<file path="src/rtl/register_bank_pkg.sv">
// Shared types and constants for the register bank: FSM state, default widths, ABI register indices.
package register_bank_pkg;

  localparam int unsigned DATA_WIDTH_DEF = 32;
  localparam int unsigned ADDR_WIDTH_DEF = 5;

  typedef enum logic {
    INIT  = 1'b0,
    READY = 1'b1
  } state_t;

  localparam int unsigned ZR = 0;
  localparam int unsigned AT = 1;
  localparam int unsigned V0 = 2;
  localparam int unsigned V1 = 3;
  localparam int unsigned A0 = 4;
  localparam int unsigned A1 = 5;
  localparam int unsigned A2 = 6;
  localparam int unsigned A3 = 7;
  localparam int unsigned T0 = 8;
  localparam int unsigned T1 = 9;
  localparam int unsigned T2 = 10;
  localparam int unsigned T3 = 11;
  localparam int unsigned T4 = 12;
  localparam int unsigned T5 = 13;
  localparam int unsigned T6 = 14;
  localparam int unsigned T7 = 15;
  localparam int unsigned S0 = 16;
  localparam int unsigned S1 = 17;
  localparam int unsigned S2 = 18;
  localparam int unsigned S3 = 19;
  localparam int unsigned S4 = 20;
  localparam int unsigned S5 = 21;
  localparam int unsigned S6 = 22;
  localparam int unsigned S7 = 23;
  localparam int unsigned T8 = 24;
  localparam int unsigned T9 = 25;
  localparam int unsigned K0 = 26;
  localparam int unsigned K1 = 27;
  localparam int unsigned GP = 28;
  localparam int unsigned SP = 29;
  localparam int unsigned FP = 30;
  localparam int unsigned RA = 31;

endpackage

</file>
<file path="src/rtl/register_scoreboard.sv">
// Per-register busy bits for hazard detection: set on reserve, cleared on writeback.
// REGISTER_BANK_BYPASS_EN: a same-cycle writeback clears the looked-up busy flag early.
module register_scoreboard
  import register_bank_pkg::*;
#(
  parameter int unsigned ADDR_WIDTH = ADDR_WIDTH_DEF
) (
  input  logic                  clk,
  input  logic                  rst_n,
  input  logic                  set_en,
  input  logic [ADDR_WIDTH-1:0] set_addr,
  input  logic                  clr_en,
  input  logic [ADDR_WIDTH-1:0] clr_addr,
  input  logic [ADDR_WIDTH-1:0] rd_addr1,
  input  logic [ADDR_WIDTH-1:0] rd_addr2,
  output logic                  busy1_c,
  output logic                  busy2_c
);

  localparam int unsigned DEPTH = 32'd1 << ADDR_WIDTH;

  logic [DEPTH-1:0] busy_q, busy_d;
  logic             set_v, clr_v;

  // Reserve is applied after release so a new producer wins over a same-cycle writeback
  always_comb begin
    set_v  = set_en && (set_addr != '0);
    clr_v  = clr_en && (clr_addr != '0);
    busy_d = busy_q;
    if (clr_v) busy_d[clr_addr] = 1'b0;
    if (set_v) busy_d[set_addr] = 1'b1;
    busy_d[0] = 1'b0;
  end

  always_ff @(posedge clk) begin
    if (!rst_n) busy_q <= '0;
    else        busy_q <= busy_d;
  end

  always_comb begin
    busy1_c = busy_q[rd_addr1];
    busy2_c = busy_q[rd_addr2];
`ifdef REGISTER_BANK_BYPASS_EN
    if (clr_v && (clr_addr == rd_addr1)) busy1_c = set_v && (set_addr == rd_addr1);
    if (clr_v && (clr_addr == rd_addr2)) busy2_c = set_v && (set_addr == rd_addr2);
`endif
  end

endmodule

</file>
<file path="src/rtl/register_bank.sv">
// Register file with one write port, two combinational read ports, busy scoreboard and a
// post-reset init sweep seeding reg[i] = i. REGISTER_BANK_BYPASS_EN forwards writeData to reads.
module register_bank
  import register_bank_pkg::*;
#(
  parameter int unsigned DATA_WIDTH = DATA_WIDTH_DEF,
  parameter int unsigned ADDR_WIDTH = ADDR_WIDTH_DEF
) (
  input  logic                  clk,
  input  logic                  rst_n,
  input  logic                  regWrite,
  input  logic [ADDR_WIDTH-1:0] writeRegister,
  input  logic [DATA_WIDTH-1:0] writeData,
  input  logic [ADDR_WIDTH-1:0] register1,
  input  logic [ADDR_WIDTH-1:0] register2,
  output logic [DATA_WIDTH-1:0] readData1,
  output logic [DATA_WIDTH-1:0] readData2,
  input  logic                  reserve,
  input  logic [ADDR_WIDTH-1:0] reserveRegister,
  output logic                  busy1,
  output logic                  busy2,
  output logic                  ready
);

  localparam int unsigned DEPTH = 32'd1 << ADDR_WIDTH;

  state_t                  state_q, state_d;
  logic [ADDR_WIDTH-1:0]   cnt_q, cnt_d;
  logic [DATA_WIDTH-1:0]   mem_q [DEPTH];
  logic [DATA_WIDTH-1:0]   mem_d [DEPTH];
  logic                    in_ready;
  logic                    wr_v;

  assign in_ready = (state_q == READY);
  assign wr_v     = in_ready && regWrite && (writeRegister != '0);
  assign ready    = in_ready;

  // Init sweep and array update
  always_comb begin
    state_d = state_q;
    cnt_d   = cnt_q;
    mem_d   = mem_q;
    unique case (state_q)
      INIT: begin
        mem_d[cnt_q] = DATA_WIDTH'(cnt_q);
        cnt_d        = cnt_q + ADDR_WIDTH'(1);
        if (cnt_q == ADDR_WIDTH'(DEPTH - 1)) state_d = READY;
      end
      READY: begin
        if (wr_v) mem_d[writeRegister] = writeData;
      end
      default: state_d = INIT;
    endcase
  end

  always_ff @(posedge clk) begin
    if (!rst_n) begin
      state_q <= INIT;
      cnt_q   <= '0;
    end else begin
      state_q <= state_d;
      cnt_q   <= cnt_d;
    end
  end

  // Array contents are rewritten by the sweep after every reset, so no reset here
  always_ff @(posedge clk) begin
    mem_q <= mem_d;
  end

  always_comb begin
    readData1 = '0;
    readData2 = '0;
    if (in_ready && (register1 != '0)) begin
      readData1 = mem_q[register1];
`ifdef REGISTER_BANK_BYPASS_EN
      if (wr_v && (register1 == writeRegister)) readData1 = writeData;
`endif
    end
    if (in_ready && (register2 != '0)) begin
      readData2 = mem_q[register2];
`ifdef REGISTER_BANK_BYPASS_EN
      if (wr_v && (register2 == writeRegister)) readData2 = writeData;
`endif
    end
  end

  logic sb_busy1, sb_busy2;

  register_scoreboard #(
    .ADDR_WIDTH(ADDR_WIDTH)
  ) u_scoreboard (
    .clk      (clk),
    .rst_n    (rst_n),
    .set_en   (in_ready && reserve),
    .set_addr (reserveRegister),
    .clr_en   (in_ready && regWrite),
    .clr_addr (writeRegister),
    .rd_addr1 (register1),
    .rd_addr2 (register2),
    .busy1_c  (sb_busy1),
    .busy2_c  (sb_busy2)
  );

  assign busy1 = in_ready && sb_busy1;
  assign busy2 = in_ready && sb_busy2;

endmodule
</file>
<file path="config.mk">
export PLATFORM = asap7
export DESIGN_NAME = register_bank
export DESIGN_NICKNAME = d
export VERILOG_FILES = /design/src/rtl/register_bank_pkg.sv /design/src/rtl/register_scoreboard.sv /design/src/rtl/register_bank.sv
export SDC_FILE = /design/constraint.sdc
export NUM_CORES = 2
export LEC_CHECK = 0
export CORE_MARGIN = 1
export CORE_UTILIZATION = 60
export CORNER = TC
export CTS_BUF_LIST = BUFx8_ASAP7_75t_R BUFx16f_ASAP7_75t_R
export CTS_CLUSTER_SIZE = 10
export DETAILED_ROUTE_END_ITERATION = 12
export DONT_BUFFER_PORTS = 1
export PLACE_DENSITY = 0.83
export SLEW_MARGIN = 10
export SYNTH_ARGS = -nofsm -noshare
export SYNTH_HDL_FRONTEND = slang
export SYNTH_HIERARCHICAL = 1
export SYNTH_MINIMUM_KEEP_SIZE = 0
export SYNTH_SLANG_ARGS = --single-unit
</file>
<file path="constraint.sdc">
# times in ps, capacitances in fF
create_clock -name clk -period 380 [get_ports clk]
set_clock_uncertainty 15 [all_clocks]
set_input_delay 0 -clock clk [delete_from_list [all_inputs] [get_ports clk]]
set_output_delay 0 -clock clk [all_outputs]
set_load 1 [all_outputs]
</file>
# == Yosys cells after proc, flatten, opt, wreduce, memory -nomap -nowiden ==
# Index checks and enable logic that the tools add are counted.
# Widths: inputs -> output; s select.
# word_totals
in_bits,56
ram_bits,0
output_inout_bits,67
latchBits,0
rom_bits,0
n_memories,0
ff_bits,1062
# classes
n_bitwise,8
n_addsub,1
n_eq_ne,2
magnitude_cmp,12
multipliers,0
div,0
mux,28
n_shift,0
reduce_logical,16
# op_table
operator,n
$bwmux 1024,2
$pmux 1024 s2,1
$mux 1024,1
$bmux 32 s5,2
$demux 32 s5,2
$mux 32,10
$and 32x32->32,1
$not 32->32,1
$or 32x32->32,1
$ge 6x6->1 const B,4
$lt 5x6->1 const B,4
$not 5->6,4
$reduce_bool 5->1,4
$logic_and 1x1->1,12
$lt 6x1->1 const B,2
$bmux 1 s5,2
$demux 1 s5,2
$ge 5x1->1 const B,2
$mux 1,6
$add 5x1->5 const B,1
$eq 5x5->1 const B,1
$ne 2x1->1 const B,1
$not 1->1,1

# == Depth between registers and ports, before layout ==
# logic_depth
ltp_word,9
ltp_mapped,10

# == Cells and area by module ==
# Netlist, hierarchy kept.
# by_module_without_submodules
module,cells_each,instances,area_each_um2,seq_area_each_um2
register_bank,7034,1,843.132,300.348
register_scoreboard,291,1,32.236,9.040

# == Worst setup path after synthesis ==
# No wires, ideal clock.
# synth_timing
path_type,reg2reg
startpoint,"register state_q, in the netlist ready"
endpoint,register u_scoreboard.busy_q[28]
arrival_ps,348.6
synth_period_minus_slack_ps,369.0
path_stages_with_launch,11
path_buffers,4
path_slack_ps,11.0
setup_ps,5.4
cell_sequence,DFFHQNx1 -> INVx1 -> BUFx2 -> BUFx2 -> BUFx2 -> AND2x2 -> BUFx2 -> AND3x1 -> AOI21x1 -> AO21x1 -> AND2x2
# synth_via
elab_chain_len,5
elab_cells_between_ends,7
# synth_rtl
element,line_no,text
start: declaration,register_bank.sv:27,"state_t state_q, state_d;"
start signal: assignment,register_bank.sv:61,state_q <= state_d;
$logic_and 1x1->1,register_bank.sv:97,".clr_en (in_ready && regWrite),"
$logic_and 1x1->1,register_scoreboard.sv:28,clr_v = clr_en && (clr_addr != '0);
$mux 32,register_scoreboard.sv:30,if (clr_v) busy_d[clr_addr] = 1'b0;
$or 32x32->32 (no source line),n/a,
$mux 32 *,register_scoreboard.sv:31,if (set_v) busy_d[set_addr] = 1'b1;
end signal: assignment,register_scoreboard.sv:37,else busy_q <= busy_d;
end: declaration,register_scoreboard.sv:22,"logic [DEPTH-1:0] busy_q, busy_d;"
# Every way passes the cells marked *; elsewhere a longest branch is shown, timed or not.
# A chain may end at the register's enable or synchronous reset.

# == Worst setup path after layout ==
# layout_timing
startpoint,input register1[2]
endpoint,output readData1[12]
# layout_via
elab_chain_len,5
elab_cells_between_ends,7
# layout_rtl
element,line_no,text
start: declaration,register_bank.sv:14,"input logic [ADDR_WIDTH-1:0] register1,"
$not 5->6 (not written as such),register_bank.sv:75,readData1 = mem_q[register1];
$bmux 32 s5,register_bank.sv:75,
$mux 32 (not written as such) (2 in series),register_bank.sv:75,
$mux 32 *,register_bank.sv:74,if (in_ready && (register1 != '0)) begin
end: declaration,register_bank.sv:16,"output logic [DATA_WIDTH-1:0] readData1,"
# Every way passes the cells marked *; elsewhere a longest branch is shown, timed or not. The select of a mux whose other input is x is not followed.

==> flow_metrics.py <==
metrics = {
    "run_status": {
        "outcome": "finished, violations left",
        "violations": "slew limit, setup timing",
    },
    "die": {
        "ioPinCount": 123,
        "fp.dieW_um": 40.20,
        "die_y_um": 40.20,
        "dieArea_mm2": 0.001616,
        "initial_core_util_pct": 60.31,
        "row_count": 141,
        "core_area_mm2": 0.001451,
    },
    "power": {
        "ir_worst_vdd_uv": 10360,
        "p_total_mw": 7.830,
        "power_density_mw_per_mm2": 8225,
        "total_leakage_power_nw": 966.3,
    },
    "place": {
        "dpl.hpwl_um": 18520,
        "gp_congestion": 0.6690,
        "dp_cells": 7154,
        "dpl_worst_slack_ps": -89.46,
        "io_buffers": 0,
        "place_area_um2": 856.2,
    },
    "hold_path": {
        "hold_class": "input port to flip-flop",
        "hp-start": "rst_n",
    },
    "worst_setup_path": {
        "worstPathCellList": "INVx1 > AND2x2 > BUFx6f > BUFx6f > OA211x2 > OR4x1 > AO32x1",
        "critPathLaunch": "register1[2]",
        "crit_path_top_delay_cell": "OA211x2",
        "reg2reg_from": "ready",
        "cp.depth": 7,
        "cpMostUsedCell": "BUFx6f",
        "required_ps": 365,
        "critPathMaxStageDelay_ps": 66,
        "cp_top_family": "compound AO/OA/AOI/OAI gates",
        "rr_worst_depth": 12,
        "cp_max_fo": 70,
        "path_buf_inv": 3,
        "crit_path_start_kind": "input port",
        "reg2reg_slack_ps": 1,
        "crit_path_end": "readData1[12]",
        "r2r-end": "u_scoreboard/busy_q[28]",
        "critPathKind": "input port to output port",
        "crit_arrival_ps": 452,
        "end_kind": "output port",
    },
    "detailed_routing": {
        "drtIter0Drc": 2889,
        "wirelength_um": 31400,
        "num_vias": 78120,
        "ant_nets": 0,
        "wl_per_cell_um": 3.977,
        "drc_errors": 0,
        "vias_per_cell": 9.893,
        "first_pass_iters": 8,
    },
    "layout": {
        "final_core_util_pct": 65.59,
        "design_area_um2": 952.0,
        "area_delta_synth_final_pct": 8.749,
        "n_fill_cell": 6596,
        "fin_nets": 7580,
        "finalNonFillerCells": 7896,
        "n_antenna_cell": 0,
        "layout-drive-gt1-share_pct": 33.29,
    },
    "clock_tree": {
        "clock_latency_ps": 121,
        "cts_tree": "done",
        "cts_buffer_depth": 3,
        "clk_pin_slew_ps": 14,
        "cts_made_buffers": 116,
        "htree_num_levels": 3,
        "cts_sinks": 1061,
        "clockRootBuffer": "BUFx8",
    },
    "logic_synthesis": {
        "avgSynthCellArea_um2": 0.1195,
        "yosysWarnings": 33,
        "seq_area_frac_synth_pct": 35.34,
        "postSynthCellCount": 7325,
        "syn_area_um2": 875.4,
        "synth_cell_types": 39,
        "ys_ff_latch": 1061,
        "synth_nets": 7381,
    },
    "sta": {
        "setup-violations-final": 64,
        "rsz0062_at_grt": "true",
        "fin_crit_ps": 466.7,
        "hold_viol": 0,
        "finalSetupTns_ps": -3407,
        "final.setup.worst_slack_ps": -86.73,
        "slew_headroom_pct": -34.15,
        "finalMaxSlewViolations": 44,
        "fmax_ghz": 2.143,
        "tightest_slew_ps": 429.3,
        "final_min_period_over_clock_period_pct": 122.8,
        "holdWs_ps": 10.44,
    },
    "grt": {
        "grt_max_degree": 195,
        "grt_pass1_vias": 65620,
        "grt_use_total_pct": 21.98,
        "gr-total-overflow": 0,
        "grt_pass1_wl_um": 42610,
    },
    "run": {
        "maxCapViolations": 0,
    },
}
-- cells in the final DEF, fill, tap and decap left out, drive strengths merged --
cell,count
NAND2,1113
AO221,3
NOR2,67
OR3,83
AO222,9
DFFHQN,1061
OA21,214
AND3,327
OA211,995
AND2,110
NOR3,1
AOI21,29
AOI22,12
OAI21,97
AND5,6
AO32,221
AND4,56
OR2,25
AO21,398
CKINVDC,3
BUF,960
OA33,3
AO22,438
OR4,278
OAI22,2
AO33,3
INV,1026
OR5,3
-- kinds of logic (layout without fill, tap and decap cells) --
logic type      after synthesis  after routing  share of synthesized area, %
compound gates             2424           2424                         31.61
simple gates               2068           2069                         21.30
buf+inv                    1772           1989                         11.74
flops                      1061           1061                         35.34
-- worst min path at each step --
stage | end | slack (ps) | cells after the start
after floorplan | cnt_q[1] | -13 | 1
final | cnt_q[1] | 10 | 6
after global placement | u_scoreboard/busy_q[8] | -6 | 1
after global routing | mem_q[974] | 4 | 6
after detailed placement | u_scoreboard/busy_q[8] | -5 | 1
after CTS | mem_q[255] | 1 | 7
-- layer usage --
| layer | wire length (µm) | global-route usage [%] |
|---|---|---|
| M2 | 7405 | 44.15 |
| M3 | 14130 | 42.14 |
| M4 | 7609 | 13.38 |
| M5 | 2075 | 8.833 |
| M6 | 160 | 0.09487 |
| M7 | 16 | 0.1199 |
-- flip-flops by register name, indices dropped and copies added (netlist names) --
| name | flops |
|---|---|
| mem_q | 1024 |
| u_scoreboard/busy_q | 31 |
| cnt_q | 5 |
| ready | 1 |
-- cell usage after synthesis (all sizes together) --
cell type / instances / share of area [%]
AO221: 3 / 0.050
AND4: 56 / 0.65
OR2: 25 / 0.25
OA211: 995 / 13
AO21: 398 / 4.0
DFFHQN: 1061 / 35
AO22: 438 / 6.7
NOR3: 1 / 0.018
INV: 1010 / 5.1
OR3: 83 / 0.83
AND3: 327 / 3.3
BUF: 762 / 6.7
AO222: 9 / 0.18
AND5: 6 / 0.080
AO33: 3 / 0.050
NOR2: 67 / 0.67
OAI21: 97 / 1.3
AOI21: 29 / 0.39
OA21: 214 / 2.5
AOI22: 12 / 0.20
OR4: 278 / 3.2
AND2: 109 / 1.1
OAI22: 2 / 0.033
OA33: 3 / 0.050
OR5: 3 / 0.040
AO32: 221 / 2.9
NAND2: 1113 / 11
-- worst reg2reg max path, delay by kind of cell, from the launching register on --
family	cells	stage delay (ps)
compound gates	1	21
simple gates	3	77
buf+inv	8	170
flops	1	74
-- layout make-up --
type,instances,area [µm²],share of cell area [%]
Multi-Input combinational cell,4493,465.5,48.90
Sequential cell,1061,309.4,32.51
Timing Repair Buffer,842,83.66,8.788
Inverter,1010,44.51,4.676
Clock buffer,118,36.54,3.838
Tap cell,353,10.29,1.081
Clock inverter,19,2.041,0.2144
-- power by group --
| group | switching [mW] | internal (mW) |
|---|---|---|
| Sequential | 0.0320 | 3.40 |
| Combinational | 0.534 | 0.401 |
| Clock | 1.40 | 2.06 |
| Total | 1.97 | 5.86 |
-- repair_timing --
action                                   CTS  global route
pin swaps                                135           143
endpoints found under the hold margin   1029             1
hold buffers                             314             1
setup buffers                            213            59
endpoints found under the setup margin    65           249
gates resized for setup                   83            87
cloned                                     5            12
Note: power is estimated with default switching activity, not from simulation.
